File: config.mk
export PLATFORM = asap7
export DESIGN_NAME = uart_frame_sender
export DESIGN_NICKNAME = d
export VERILOG_FILES = /design/src/rtl/uart_frame_sender.sv
export SDC_FILE = /design/constraint.sdc
export NUM_CORES = 1
export LEC_CHECK = 0
export BUFFER_PORTS_ARGS = -buffer_cell BUFx2_ASAP7_75t_R
export CORE_ASPECT_RATIO = 1.1
export CORE_MARGIN = 1.2
export CORE_UTILIZATION = 49
export CORNER = BC
export CTS_BUF_LIST = BUFx4_ASAP7_75t_R
export CTS_CLUSTER_DIAMETER = 40
export DETAILED_ROUTE_END_ITERATION = 7
export PLACE_DENSITY = 0.76
export SLEW_MARGIN = 40
export SYNTH_ARGS = -nofsm -noshare
export SYNTH_HDL_FRONTEND = slang
export SYNTH_SLANG_ARGS = --single-unit
File: constraint.sdc
# times in ps, capacitances in fF
create_clock -name sys_clk -period 410 [get_ports sys_clk]
set_input_delay 41 -clock sys_clk [delete_from_list [all_inputs] [get_ports sys_clk]]
set_output_delay 41 -clock sys_clk [all_outputs]
set_load 2 [all_outputs]
File: src/rtl/uart_frame_sender.sv
// Framed UART burst sender: header, 16-bit length, FRAME_LEN FIFO payload bytes,
// optional checksum byte (compiled in with `define UART_FRAME_CHECKSUM_EN). Needs BAUD_DIV >= 2.
module uart_frame_sender #(
  parameter int          CLK_FREQ  = 200000000,
  parameter int          UART_BPS  = 115200,
  parameter int          FRAME_LEN = 405,
  parameter logic [7:0]  HDR0      = 8'hA5,
  parameter logic [7:0]  HDR1      = 8'h5A
) (
  input  logic       sys_clk,
  input  logic       sys_rst_n,
  input  logic       capture_busy,
  input  logic       force_start,
  input  logic       fifo_empty,
  output logic       fifo_rd_en,
  input  logic [7:0] fifo_dout,
  output logic       uart_txd,
  output logic       busy,
  output logic       frame_done,
  output logic       underrun
);

  localparam int             BAUD_DIV  = CLK_FREQ / UART_BPS;
  localparam int             CW        = (BAUD_DIV > 1) ? $clog2(BAUD_DIV) : 1;
  localparam logic [CW-1:0]  BAUD_LAST = CW'(BAUD_DIV - 1);
  localparam logic [15:0]    FLEN      = 16'(FRAME_LEN);
  localparam logic [15:0]    PAY_LAST  = 16'(FRAME_LEN - 1);

  typedef enum logic [2:0] {
    S_IDLE,
    S_HDR0,
    S_HDR1,
    S_LENH,
    S_LENL,
    S_PAY,
`ifdef UART_FRAME_CHECKSUM_EN
    S_CSUM,
`endif
    S_DONE
  } state_t;

  state_t          state_q, state_d;
  logic [CW-1:0]   baud_q, baud_d;
  logic [3:0]      bit_q, bit_d;     // 0 start, 1..8 data, 9 stop
  logic [7:0]      byte_q, byte_d;
  logic [7:0]      nxt_q, nxt_d;     // prefetched payload byte
  logic [15:0]     pay_q, pay_d;
  logic            under_q, under_d;
  logic            pend_q, pend_d;   // fifo_dout valid this cycle
  logic            txd_q, txd_d;
  logic            cap_q, cap_d;
`ifdef UART_FRAME_CHECKSUM_EN
  logic [7:0]      csum_q, csum_d;
`endif

  logic       trig, bit_wrap, byte_end, fetch_slot;
  logic [7:0] pay_byte;
  logic [2:0] didx;

  always_comb begin
    state_d    = state_q;
    baud_d     = baud_q;
    bit_d      = bit_q;
    byte_d     = byte_q;
    nxt_d      = nxt_q;
    pay_d      = pay_q;
    under_d    = under_q;
    pend_d     = 1'b0;
    cap_d      = capture_busy;
`ifdef UART_FRAME_CHECKSUM_EN
    csum_d     = csum_q;
`endif
    trig       = (cap_q & ~capture_busy) | force_start;
    bit_wrap   = (baud_q == BAUD_LAST);
    byte_end   = bit_wrap && (bit_q == 4'd9);
    pay_byte   = pend_q ? fifo_dout : nxt_q;
    fetch_slot = ((state_q == S_LENL) || (state_q == S_PAY && pay_q != PAY_LAST)) &&
                 (bit_q == 4'd9) && (baud_q == '0);
    fifo_rd_en = fetch_slot & ~fifo_empty;

    // Missing payload bytes are replaced by 0x00 and flagged.
    if (fetch_slot) begin
      pend_d = ~fifo_empty;
      if (fifo_empty) begin
        nxt_d   = 8'h00;
        under_d = 1'b1;
      end
    end
    if (pend_q) nxt_d = fifo_dout;

    case (state_q)
      S_IDLE: begin
        if (trig) begin
          state_d = S_HDR0;
          byte_d  = HDR0;
          baud_d  = '0;
          bit_d   = 4'd0;
          under_d = 1'b0;
`ifdef UART_FRAME_CHECKSUM_EN
          csum_d  = 8'h00;
`endif
        end
      end
      S_DONE: state_d = S_IDLE;
      default: begin
        baud_d = bit_wrap ? '0 : baud_q + 1'b1;
        if (bit_wrap) bit_d = bit_q + 4'd1;
        if (byte_end) begin
          bit_d = 4'd0;
          case (state_q)
            S_HDR0: begin state_d = S_HDR1; byte_d = HDR1; end
            S_HDR1: begin state_d = S_LENH; byte_d = FLEN[15:8]; end
            S_LENH: begin state_d = S_LENL; byte_d = FLEN[7:0]; end
            S_LENL: begin state_d = S_PAY;  byte_d = pay_byte; pay_d = 16'd0; end
            S_PAY: begin
              if (pay_q == PAY_LAST) begin
`ifdef UART_FRAME_CHECKSUM_EN
                state_d = S_CSUM;
                byte_d  = csum_q;
`else
                state_d = S_DONE;
`endif
              end else begin
                byte_d = pay_byte;
                pay_d  = pay_q + 16'd1;
              end
            end
            default: state_d = S_DONE;
          endcase
        end
      end
    endcase

`ifdef UART_FRAME_CHECKSUM_EN
    // Sum each byte as it is loaded, so the CSUM byte is ready at the last payload wrap.
    if (byte_end && (state_d == S_LENH || state_d == S_LENL || state_d == S_PAY))
      csum_d = csum_q + byte_d;
`endif

    didx = bit_d[2:0] - 3'd1;
    if (state_d == S_IDLE || state_d == S_DONE) txd_d = 1'b1;
    else if (bit_d == 4'd0)                      txd_d = 1'b0;
    else if (bit_d == 4'd9)                      txd_d = 1'b1;
    else                                         txd_d = byte_d[didx];
  end

  always_ff @(posedge sys_clk or negedge sys_rst_n) begin
    if (!sys_rst_n) begin
      state_q <= S_IDLE;
      baud_q  <= '0;
      bit_q   <= 4'd0;
      byte_q  <= 8'h00;
      nxt_q   <= 8'h00;
      pay_q   <= 16'd0;
      under_q <= 1'b0;
      pend_q  <= 1'b0;
      txd_q   <= 1'b1;
      cap_q   <= 1'b0;
`ifdef UART_FRAME_CHECKSUM_EN
      csum_q  <= 8'h00;
`endif
    end else begin
      state_q <= state_d;
      baud_q  <= baud_d;
      bit_q   <= bit_d;
      byte_q  <= byte_d;
      nxt_q   <= nxt_d;
      pay_q   <= pay_d;
      under_q <= under_d;
      pend_q  <= pend_d;
      txd_q   <= txd_d;
      cap_q   <= cap_d;
`ifdef UART_FRAME_CHECKSUM_EN
      csum_q  <= csum_d;
`endif
    end
  end

  assign uart_txd   = txd_q;
  assign busy       = (state_q != S_IDLE) && (state_q != S_DONE);
  assign frame_done = (state_q == S_DONE);
  assign underrun   = under_q;

endmodule

==> results of run 1 <==
==> placed cells by master, fill, tap and decap left out, types with 15 or more instances in the layout <==
cell,instances
AND3x1,21
OR2x2,15
TIEHIx1,54
DFFASRHQNx1,54
NAND2x1,19
AND2x2,19
BUFx2,18
INVx1,34
OR3x1,15
AO21x1,34
==> registers in the layout, indices dropped and copies added (netlist names) <==
name,flops
state_q,3
cap_q,1
baud_q,11
nxt_q,8
bit_q,4
pay_q,16
uart_txd,1
underrun,1
pend_q,1
byte_q,8
==> final timing paths <==
check / startpoint / endpoint / slack (ps) / cells after the start
min reg2reg: underrun / underrun / 41 / 1
min in group asynchronous: sys_rst_n / baud_q[8] / 32 / 1
max: baud_q[0] / pay_q[15] / 54 / 9
max reg2reg: baud_q[0] / pay_q[15] / 54 / 9
min: capture_busy / cap_q / 6 / 2
max in group asynchronous: sys_rst_n / uart_txd / 318 / 1
==> through the flow <==
stage                     hold WS, ps  setup slack [ps]  util [%]
final                            5.83              53.8      57.3
after floorplan                  15.2              81.8         -
after global placement           39.6              65.9      56.3
after CTS                        5.43              57.8      57.3
after detailed placement         41.1              62.0      56.3
after global routing             3.77              44.8      57.3
==> cell type report <==
cell class	instances	area share (%)
Timing Repair Buffer	20	2.98
Tie cell	54	4.73
Multi-Input combinational cell	211	42.4
Sequential cell	54	41.0
Tap cell	72	4.20
Clock buffer	7	1.43
Inverter	35	3.09
Clock inverter	1	0.146
==> power groups by stage <==
| stage | Sequential (mW) | Clock [mW] | Combinational (mW) |
|---|---|---|---|
| after detailed placement | 0.126 | 0 | 0.0174 |
| after global routing | 0.122 | 0.110 | 0.0191 |
| after CTS | 0.122 | 0.105 | 0.0177 |
| after global placement | 0.126 | 0 | 0.0173 |
| final | 0.122 | 0.103 | 0.0177 |
| after floorplan | 0.126 | 0 | 0.0101 |
==> timing repair <==
item | CTS | global route
hold buffers | 1 | 0
setup endpoints to repair | 0 | 0
hold endpoints to repair | 1 | 0
==> routing by layer <==
metal,up-vias,wire length (µm)
M7,-,0
M5,0,13
M4,14,75
M1,1165,-
M6,0,0
M3,181,363
M2,1688,302
==> logic make-up (layout without fill, tap and decap cells) <==
kind of cell	Yosys count	after routing
buf+inv	48	63
xor+xnor	5	5
flops	54	54
other cells	1	54
simple gates	127	127
compound gates	79	79
==> worst max-delay path, stage by stage (launching register included) <==
cell and delay [ps]:
DFFASRHQNx1 60, OR3x1 31, NOR2x1 34, NAND2x2 21
OR4x2 42, OR5x1 46, OR4x1 41, OR4x1 37
OAI21x1 8, OA21x2 17
==> results by group, run 1 <==
Status
  • Outcome: finished, final reports clean

Clock tree
  • Worst skew pair latency: between 40 and 50 ps
  • Longest Clk Path Bufs: 2
  • CTS tree: done
  • Post-cts sizing count: 0
  • Reg clk slew, reported paths: between 20 and 25 ps
  • Clock net sink count: 54
  • Htree depth: 2
  • Post-CTS Setup Bufs: 0
  • CTS root buf: BUFx4
  • CTS Buf Count: 5

Synthesis
  • Distinct cells, synth: 33
  • Complex-gate fraction of the synthesized area: between 10% and 20%
  • Avg Inst Size Synth: ~0.14 µm²
  • Synth top area share: ~46%
  • Synth async-reset ratio: 100%
  • YS warnings: 1
  • Post-synthesis xor/xnor area fraction: 1.81%
  • Synth area leaders: DFFASRHQNx1 46%, AO21x1 6.7%, AND3x1 4.2%
  • Most numerous cell in the Yosys netlist: DFFASRHQNx1
  • Main synth FF type: DFFASRHQNx1
  • Synth Instances: 314
  • Sequential area share after synthesis: a little under half
  • Simple-gate share of the synthesized area: 27.0%
  • Largest area contributor in the netlist: DFFASRHQNx1
  • Post-synthesis adder-cell area fraction: 0%
  • Mapped cell area: about 44 µm²
  • Combinational family with the most area after synthesis: simple AND/OR/NAND/NOR gates
  • FF+latch count, synth: 54
  • Commonest cells post-synth: 54 x DFFASRHQNx1, 34 x AO21x1, 34 x INVx1

Placed design
  • Placed cell count: 445
  • IO buf count: 17
  • Post-DP HPWL: about 560 µm
  • Placed Area: a little under 50 µm²
  • GPL Wtd Cong: 0.617

Floorplanning
  • Starting Density: between 50 and 60%
  • Die height: about 12 µm
  • FP Rows: 36
  • Boundary pin count: 18
  • CORE AREA: 87.1 µm²
  • Die area: approximately 140 µm²
  • Die width: 11.5 µm

Timing
  • Slew @ Worst Pin: between 150 and 200 ps
  • Setup TNS: 0 ps
  • Min Tclk post-route: between 300 and 400 ps
  • Slew Limit Headroom: about 44%
  • Max frequency: about 2.8 GHz
  • # setup viols final: 0
  • Fin. Hold Viols: 0
  • Clock Skews: approximately 4.0 ps
  • Fin crit share: between 80% and 90%
  • RSZ-0062 raised after global routing: false
  • Max Slew Vio Count: 0

GRT
  • Tot GR Track Use: roughly 6.7%
  • Number of global-route vias before repair: 2739
  • GR peak layer: M2
  • Largest net degree at the start of global routing: 55
  • GR Util M2: 16.2%
  • M3 usage: between 10% and 20%
  • Global-route wire length before repair: approximately 1300 µm
  • Grt ovf: 0
  • M4 Resource Use GR: approximately 1.6%

Power and ir drop
  • Sw Share: 30.3%
  • Comb power frac: about 7.3%
  • Pint: around 0.17 mW
  • Sw Pwr: between 0.07 and 0.08 mW
  • Clk pwr share: around 42%
  • Tot Pwr: around 0.24 mW
  • Leak pwr: 25.1 nW
  • Power per cell area: 4870 nW/µm²
  • Sequential power share: between 50% and 60%
  • Peak VDD IR: approximately 2.0 mV

Route
  • DRC: 0
  • DR vias: around 3.0k
  • Pre-antenna DRT Iters: 4
  • Final WL: around 760 µm
  • Initial DRC Count: 91
  • Vias per Instance: approximately 6.7
  • Wire per inst: about 1.7 µm
  • ANT nets after route: 0

Worst setup path
  • Critical Path End Type: flop
  • Arrival @ worst endpoint: 387 ps
  • Crit path kind: flop to flop
  • CP Launch Type: flop
  • CP max FO: 11
  • Required time of the critical path: roughly 440 ps

Cells and area
  • Non-filler cells in the finished layout: approximately 450
  • Layout area overhead: 13.0%
  • Antenna Cells: 0
  • Filler Cells Inserted: 449
  • Final net count: between 300 and 400
  • Area of the multi-input gates: 21.2 µm²
  • Fin area: ~50 µm²
  • Layout cell share with drive strength beyond 1: between 20% and 30%
  • Storage cell area: ~20 µm²

Job
  • Max cap viols: 0

Worst hold path
  • Hold crit path type: input port to flop
Power figures use the tool's default switching activity.
==> inputs of run 2 (changes only) <==
--- a/config.mk
+++ b/config.mk
@@ -5,6 +5,7 @@
 export SDC_FILE = /design/constraint.sdc
 export NUM_CORES = 1
 export LEC_CHECK = 0
+export ABC_AREA = 1
 export BUFFER_PORTS_ARGS = -buffer_cell BUFx2_ASAP7_75t_R
 export CORE_ASPECT_RATIO = 1.1
 export CORE_MARGIN = 1.2
@@ -14,7 +15,8 @@
 export CTS_CLUSTER_DIAMETER = 40
 export DETAILED_ROUTE_END_ITERATION = 7
 export PLACE_DENSITY = 0.76
-export SLEW_MARGIN = 40
+export SETUP_SLACK_MARGIN = 30.0
+export SLEW_MARGIN = 30
 export SYNTH_ARGS = -nofsm -noshare
 export SYNTH_HDL_FRONTEND = slang
 export SYNTH_SLANG_ARGS = --single-unit
==> results by group, run 2 <==
Synthesis
  • Synth area leaders: DFFASRHQNx1 41%, AO21x1 5.5%, INVx1 5.3% (was DFFASRHQNx1 46%, AO21x1 6.7%, AND3x1 4.2%)
  • Mapped cell area: 49.5 µm² (was 44.2 µm²)
  • Post-synthesis adder-cell area fraction: 0% (unchanged)
  • Combinational family with the most area after synthesis: simple AND/OR/NAND/NOR gates (unchanged)
  • Synth top area share: 41.4% (was 46.3%)
  • FF+latch count, synth: 54 (unchanged)
  • Synth Instances: 371 (was 314)
  • Sequential area share after synthesis: 41.4% (was 46.3%)
  • Avg Inst Size Synth: 0.133 µm² (was 0.141 µm²)
  • Complex-gate fraction of the synthesized area: 20.1% (was 19.2%)
  • Most numerous cell in the Yosys netlist: INVx1 (was DFFASRHQNx1)
  • Distinct cells, synth: 35 (was 33)
  • Post-synthesis xor/xnor area fraction: 0.324% (was 1.81%)
  • YS warnings: 1 (unchanged)
  • Simple-gate share of the synthesized area: 30.3% (was 27.0%)
  • Largest area contributor in the netlist: DFFASRHQNx1 (unchanged)
  • Main synth FF type: DFFASRHQNx1 (unchanged)
  • Commonest cells post-synth: 60 x INVx1, 54 x DFFASRHQNx1, 31 x AO21x1 (was 54 x DFFASRHQNx1, 34 x AO21x1, 34 x INVx1)
  • Synth async-reset ratio: 100% (unchanged)

Worst setup path
  • R2R Setup Slk: 112 ps (was 54 ps)
  • CP Launch Type: flop (unchanged)
  • Required time of the critical path: 442 ps (was 441 ps)
  • Worst R2R Path Depth: 12 (was 9)
  • R2r endpoint: pay_q[11] (was pay_q[15])
  • Crit path kind: flop to flop (unchanged)
  • CP max FO: 22 (was 11)
  • Arrival @ worst endpoint: 330 ps (was 387 ps)
  • Start of the worst register-to-register path: baud_q[8] (was baud_q[0])
  • Critical Path End Type: flop (unchanged)

Timing
  • Max Slew Vio Count: 0 (unchanged)
  • # setup viols final: 0 (unchanged)
  • Fin. Hold Viols: 0 (unchanged)
  • RSZ-0062 raised after global routing: false (unchanged)
  • Clock Skews: 3.57 ps (was 4.02 ps)
  • Setup WS post-layout: 112 ps (was 53.8 ps)
  • Min Tclk post-route: 298 ps (was 356 ps)
  • Max frequency: 3.35 GHz (was 2.81 GHz)
  • Fin crit share: 72.7% (was 86.9%)
  • Slew @ Worst Pin: 185 ps (was 178 ps)
  • Slew Limit Headroom: 42.2% (was 44.5%)
  • Setup TNS: 0 ps (unchanged)

Clock tree
  • Htree depth: 2 (unchanged)
  • Clock net sink count: 54 (unchanged)
  • Worst skew pair latency: 45 ps (about the same)
  • Longest Clk Path Bufs: 2 (unchanged)
  • CTS root buf: BUFx4 (unchanged)
  • Reg clk slew, reported paths: 23 ps (was 22 ps)
  • CTS tree: done (unchanged)
  • CTS Buf Count: 5 (unchanged)

Route
  • DRC: 0 (unchanged)
  • Final WL: 839 µm (was 755 µm)
  • Vias per Instance: 6.46 (was 6.71)
  • ANT nets after route: 0 (unchanged)
  • Initial DRC Count: 57 (was 91)
  • Pre-antenna DRT Iters: 4 (unchanged)
  • DR vias: 3342 (was 3048)
  • Wire per inst: 1.62 µm (was 1.66 µm)

Cells and area
  • Most flop-heavy register: pay_q (unchanged)
  • Most frequent cells in the layout: 60 x INVx1, 54 x DFFASRHQNx1, 54 x TIEHIx1 (was 54 x DFFASRHQNx1, 54 x TIEHIx1, 34 x AO21x1, 34 x INVx1, 21 x AND3x1)
  • Final net count: 453 (was 394)
  • Max reg flops: 16 (unchanged)
  • Top flop regs: pay_q: 16 flops, baud_q: 11 flops (unchanged)
  • Commonest non-fill, non-tap cell in the layout: INVx1
  • Layout area overhead: 11.5% (was 13.0%)
  • Fin area: 55.2 µm² (was 50.0 µm²)
  • Layout cell share with drive strength beyond 1: 19.5% (was 22.3%)
  • Antenna Cells: 0 (unchanged)

Power and ir drop
  • Peak VDD IR: 1.88 mV (was 1.99 mV)
  • Leak pwr: 29.9 nW (was 25.1 nW)
  • Sequential power share: 52.7% (was 50.3%)
  • Power per cell area: 4380 nW/µm² (was 4870 nW/µm²)
  • Clk pwr share: 42.4% (about the same)
  • Pint: 0.164 mW (was 0.169 mW)
  • Sw Share: 32.2% (was 30.3%)
  • Sw Pwr: 0.0777 mW (was 0.0737 mW)
  • Comb power frac: 4.9% (was 7.3%)

Worst hold path
  • Hold crit path type: input port to flop (unchanged)
  • Hold_sp: capture_busy (unchanged)
  • WHS Endpoint: cap_q (unchanged)
  • Hold Path Cell Cnt: 2 (unchanged)

Job
  • Max cap viols: 0 (unchanged)

GRT
  • Grt ovf: 0 (unchanged)
  • Tot GR Track Use: 6.94% (was 6.73%)
  • Largest net degree at the start of global routing: 55 (unchanged)
  • Number of global-route vias before repair: 3085 (was 2739)
  • Global-route wire length before repair: 1440 µm (was 1270 µm)

Floorplanning
  • Die width: 12.0 µm (was 11.5 µm)
  • Starting Density: 50.8% (about the same)
  • Die height: 12.9 µm (was 12.4 µm)
  • FP Rows: 38 (was 36)
  • Die area: 155 µm² (was 142 µm²)
  • CORE AREA: 97.5 µm² (was 87.1 µm²)
  • Boundary pin count: 18 (unchanged)

Placed design
  • Post-DP HPWL: 655 µm (was 560 µm)
  • GPL Wtd Cong: 0.550 (was 0.617)
  • Placed Area: 54.3 µm² (was 49.1 µm²)
  • Pre-CTS WS: 119 ps (was 62.0 ps)
  • IO buf count: 17 (unchanged)

Status
  • Outcome: finished, final reports clean (unchanged)
## run 2: cell count changes in the layout (fill, tap and decap cells not counted), sizes merged, moves of 10 or more
| cell | delta |
|---|---|
| AOI21 | +12 |
| NAND2 | +13 |
| INV | +32 |
| AND4 | -10 |
| OR3 | -14 |
| NOR2 | +23 |
## run 2: power groups by stage
stage	Sequential (mW)	Clock [mW]	Combinational [mW]
5_1_grt	0.127	0.109	0.0128
6_report	0.127	0.102	0.0118
3_5_place_dp	0.132	0	0.0115
3_3_place_gp	0.132	0	0.0114
4_1_cts	0.127	0.105	0.0117
2_1_floorplan	0.132	0	0.00490
## run 2: worst max-delay path by stage
stage              start   endpoint  slack (ps)  depth (start not counted)
2_1_floorplan  baud_q[8]  pay_q[11]         164                         11
3_3_place_gp   baud_q[8]  pay_q[11]         126                         12
3_5_place_dp   baud_q[8]  pay_q[11]         119                         12
4_1_cts        baud_q[8]  pay_q[11]         114                         12
5_1_grt        baud_q[8]  pay_q[11]          98                         12
6_report       baud_q[8]  pay_q[11]         112                         12
## run 2: metal layers
| layer | global-route usage, % | wire length [µm] |
|---|---|---|
| M7 | 0 | 0 |
| M6 | 0 | 0 |
| M5 | 1.60 | 14 |
| M4 | 1.68 | 74 |
| M3 | 14.7 | 438 |
| M2 | 15.7 | 312 |
## run 2: layout make-up
cell class                      count  area [µm²]
Inverter                           65        2.96
Timing Repair Buffer               18        1.31
Tap cell                           76        2.22
Tie cell                           54        2.36
Multi-Input combinational cell    242        25.1
Fill cell                         510        42.3
Clock buffer                        5       0.510
Clock inverter                      3       0.248
Sequential cell                    54        20.5
## run 2: critical path, cell delays in order, from the launching register on
cell         delay, ps
DFFASRHQNx1         57
INVx1               16
NOR2x1              11
NAND2x1             15
NOR2x2              16
NAND3x2             24
NOR2x2              41
INVx2               30
NOR2x1              14
INVx1               13
OR2x2               22
OAI21x1             10
AOI21x1             11
## run 2: what timing repair did
item	in CTS	in global routing
hold buffers	1	0
setup buffers	0	0
gates resized for setup	0	0
hold endpoints to repair	1	0
## run 2: kinds of logic after synthesis
kind of cell / after synthesis
xor+xnor: 1
compound gates: 91
buf+inv: 74
flops: 54
simple gates: 150
other cells: 1
## run 2: through the flow
step	hold WS, ps	total power, mW	utilization, %	instances
2_1_floorplan	15.2	0.136	-	424
3_3_place_gp	44.0	0.143	55.7	508
3_5_place_dp	44.1	0.143	55.7	508
4_1_cts	5.60	0.244	56.6	517
5_1_grt	5.38	0.249	56.6	517
6_report	6.46	0.241	56.6	517
==> inputs of run 3 (changes only) <==
==> constraint.sdc (replaced) <==
# times in ps, capacitances in fF
create_clock -name sys_clk -period 305 [get_ports sys_clk]
set_input_delay 30.5 -clock sys_clk [delete_from_list [all_inputs] [get_ports sys_clk]]
set_output_delay 30.5 -clock sys_clk [all_outputs]
set_load 2 [all_outputs]
==> results by group, run 3 (synthesized netlist as in run 2, its figures left out) <==
Placed design
  • IO buf count: 17 (unchanged)
  • GPL Wtd Cong: 0.548 (was 0.550)
  • Placed cell count: 512 (was 508)
  • Pre-CTS WS: 27.2 ps (was 119 ps)
  • Post-DP HPWL: 669 µm (was 655 µm)
  • Placed Area: 54.7 µm² (was 54.3 µm²)

Floorplanning
  • CORE AREA: 97.5 µm² (unchanged)
  • Boundary pin count: 18 (unchanged)
  • Starting Density: 50.8% (unchanged)
  • Die area: 155 µm² (unchanged)
  • Die height: 12.9 µm (unchanged)
  • FP Rows: 38 (unchanged)
  • Die width: 12.0 µm (unchanged)

Cells and area
  • Layout cell share with drive strength beyond 1: 23.3% (was 19.5%)
  • Most flop-heavy register: pay_q (unchanged)
  • Non-filler cells in the finished layout: 539 (was 517)
  • Top flop regs: pay_q: 16 flops, baud_q: 11 flops (unchanged)
  • Fin area: 57.1 µm² (was 55.2 µm²)
  • Final net count: 475 (was 453)
  • Max reg flops: 16 (unchanged)
  • Layout area overhead: 15.4% (was 11.5%)
  • Commonest non-fill, non-tap cell in the layout: INVx1 (unchanged)
  • Antenna Cells: 0 (unchanged)
  • Final core occ: 58.6% (was 56.6%)
  • Filler Cells Inserted: 519 (was 510)
  • Most frequent cells in the layout: 60 x INVx1, 54 x DFFASRHQNx1, 54 x TIEHIx1 (unchanged)

GRT
  • Largest net degree at the start of global routing: 37 (was 55)
  • Global-route wire length before repair: 1440 µm (about the same)
  • Number of global-route vias before repair: 3125 (was 3085)
  • Tot GR Track Use: 6.94% (about the same)
  • Grt ovf: 0 (unchanged)

Worst setup path
  • Termination of the worst setup path: fifo_rd_en (was pay_q[11])
  • CP cell instances: NAND2x1, NOR2x1, NAND3x1, OAI21x1, INVx1, AND5x1, BUFx2 (was INVx1, NOR2x1, NAND2x1, NOR2x2, NAND3x2, NOR2x2, INVx2, NOR2x1, INVx1, OR2x2, OAI21x1, AOI21x1)
  • Crit path launch: pay_q[11] (was baud_q[8])
  • Start of the worst register-to-register path: state_q[2] (was baud_q[8])
  • CP Launch Type: flop (unchanged)
  • CP max FO: 6 (was 22)
  • Critical Path End Type: primary output (was flop)
  • Worst path bufs/invs: 2 (was 3)
  • Critical path's largest stage delay: 65 ps (was 57 ps)
  • Required time of the critical path: 275 ps (was 442 ps)
  • Number of cells on the critical path: 7 (was 12)
  • Worst R2R Path Depth: 10 (was 12)
  • Family with the most delay on the worst path: simple AND/OR/NAND/NOR gates (unchanged)
  • R2R Setup Slk: 42 ps (was 112 ps)
  • R2r endpoint: uart_txd (was pay_q[11])
  • Crit path kind: flop to primary output (was flop to flop)
  • Arrival @ worst endpoint: 235 ps (was 330 ps)
  • Slowest CP cell: DFFASRHQNx1 (unchanged)

Timing
  • RSZ-0062 raised after global routing: false (unchanged)
  • Fin. Hold Viols: 6 (was 0)
  • Hold WS: -6.73 ps (was 6.46 ps)
  • Min Tclk post-route: between 200 and 300 ps
  • Slew Limit Headroom: 56.1% (was 42.2%)
  • Max Slew Vio Count: 0 (unchanged)
  • Max frequency: 3.77 GHz
  • Fin crit share: roughly 87%
  • # setup viols final: 0 (unchanged)
  • Setup WS post-layout: 39.9 ps (was 112 ps)
  • Setup TNS: 0 ps (unchanged)
  • Clock Skews: 5.32 ps (was 3.57 ps)
  • Slew @ Worst Pin: 140 ps (was 185 ps)

Route
  • DRC: 0 (unchanged)
  • Vias per Instance: 6.26 (was 6.46)
  • Final WL: 855 µm (was 839 µm)
  • Pre-antenna DRT Iters: 4 (unchanged)
  • Wire per inst: 1.59 µm (was 1.62 µm)
  • ANT nets after route: 0 (unchanged)
  • Initial DRC Count: 96 (was 57)
  • DR vias: 3375 (was 3342)

Power and ir drop
  • Tot Pwr: 0.329 mW (was 0.241 mW)
  • Leak pwr: 32.4 nW (was 29.9 nW)
  • Peak VDD IR: 2.80 mV (was 1.88 mV)
  • Power per cell area: 5760 nW/µm² (was 4380 nW/µm²)

Clock tree
  • CTS root buf: BUFx4 (unchanged)
  • Htree depth: 2 (unchanged)
  • CTS tree: done (unchanged)
  • Reg clk slew, reported paths: 28 ps (was 23 ps)
  • CTS Buf Count: 5 (unchanged)
  • Clock net sink count: 54 (unchanged)
  • Worst skew pair latency: 47 ps (was 45 ps)
  • Longest Clk Path Bufs: 2 (unchanged)
  • Post-cts sizing count: 0 (unchanged)

Job
  • Max cap viols: 0 (unchanged)

Status
  • Outcome: finished, violations left (was finished, final reports clean)
  • Failing checks: hold timing

Worst hold path
  • Hold crit path type: input port to async pin (was input port to flop)
==> run 3: layer usage <==
layer | up-vias | GRT usage, % | wire (µm)
M3 | 153 | 15.0 | 450
M2 | 1870 | 15.5 | 323
M6 | 0 | 0 | 0
M4 | 13 | 1.43 | 65
M7 | - | 0 | 0
M1 | 1339 | - | -
M5 | 0 | 1.84 | 15
==> run 3: timing repair <==
item	4_1_cts	5_1_grt
endpoints found under the setup margin	3	8
gates cloned	0	0
hold endpoints to repair	1	0
setup buffers	1	16
pin swaps	0	3
hold buffers	2	0
==> run 3: power by group <==
part | switching, mW | internal, mW
sequential | 0.000119 | 0.171
clock | 0.0935 | 0.0475
combinational | 0.0130 | 0.00362
==> run 3: layout make-up <==
cell class	instances	area (µm²)	share of cell area, %
tie cells	54	2.36	4.14
clock buffers	5	0.510	0.894
multi-input cells	242	25.1	43.9
repair buffers	40	3.22	5.64
clock inverters	3	0.277	0.485
flip-flops and latches	54	20.5	35.8
well taps	76	2.22	3.88
inverters	65	2.96	5.18
==> run 3: worst min path at each step <==
stage                 startpoint        end  slack (ps)  cells past startpoint
global placement    capture_busy      cap_q          34                      1
finish                 sys_rst_n  baud_q[3]          -7                      1
global route          fifo_empty     pend_q           3                      3
CTS                   fifo_empty     pend_q           2                      3
floorplan              sys_rst_n   uart_txd           5                      0
detailed placement  capture_busy      cap_q          34                      1
==> run 3: worst reg2reg max path, stage delays in order (launching register included) <==
cell	delay (ps)
DFFASRHQNx1	59
AND3x1	43
NOR2x2	31
NOR2x2	26
BUFx3	21
NAND2x2	6
AOI21x1	18
NAND2x2	9
NAND3x1	15
AOI21x1	14
NAND2x2	9
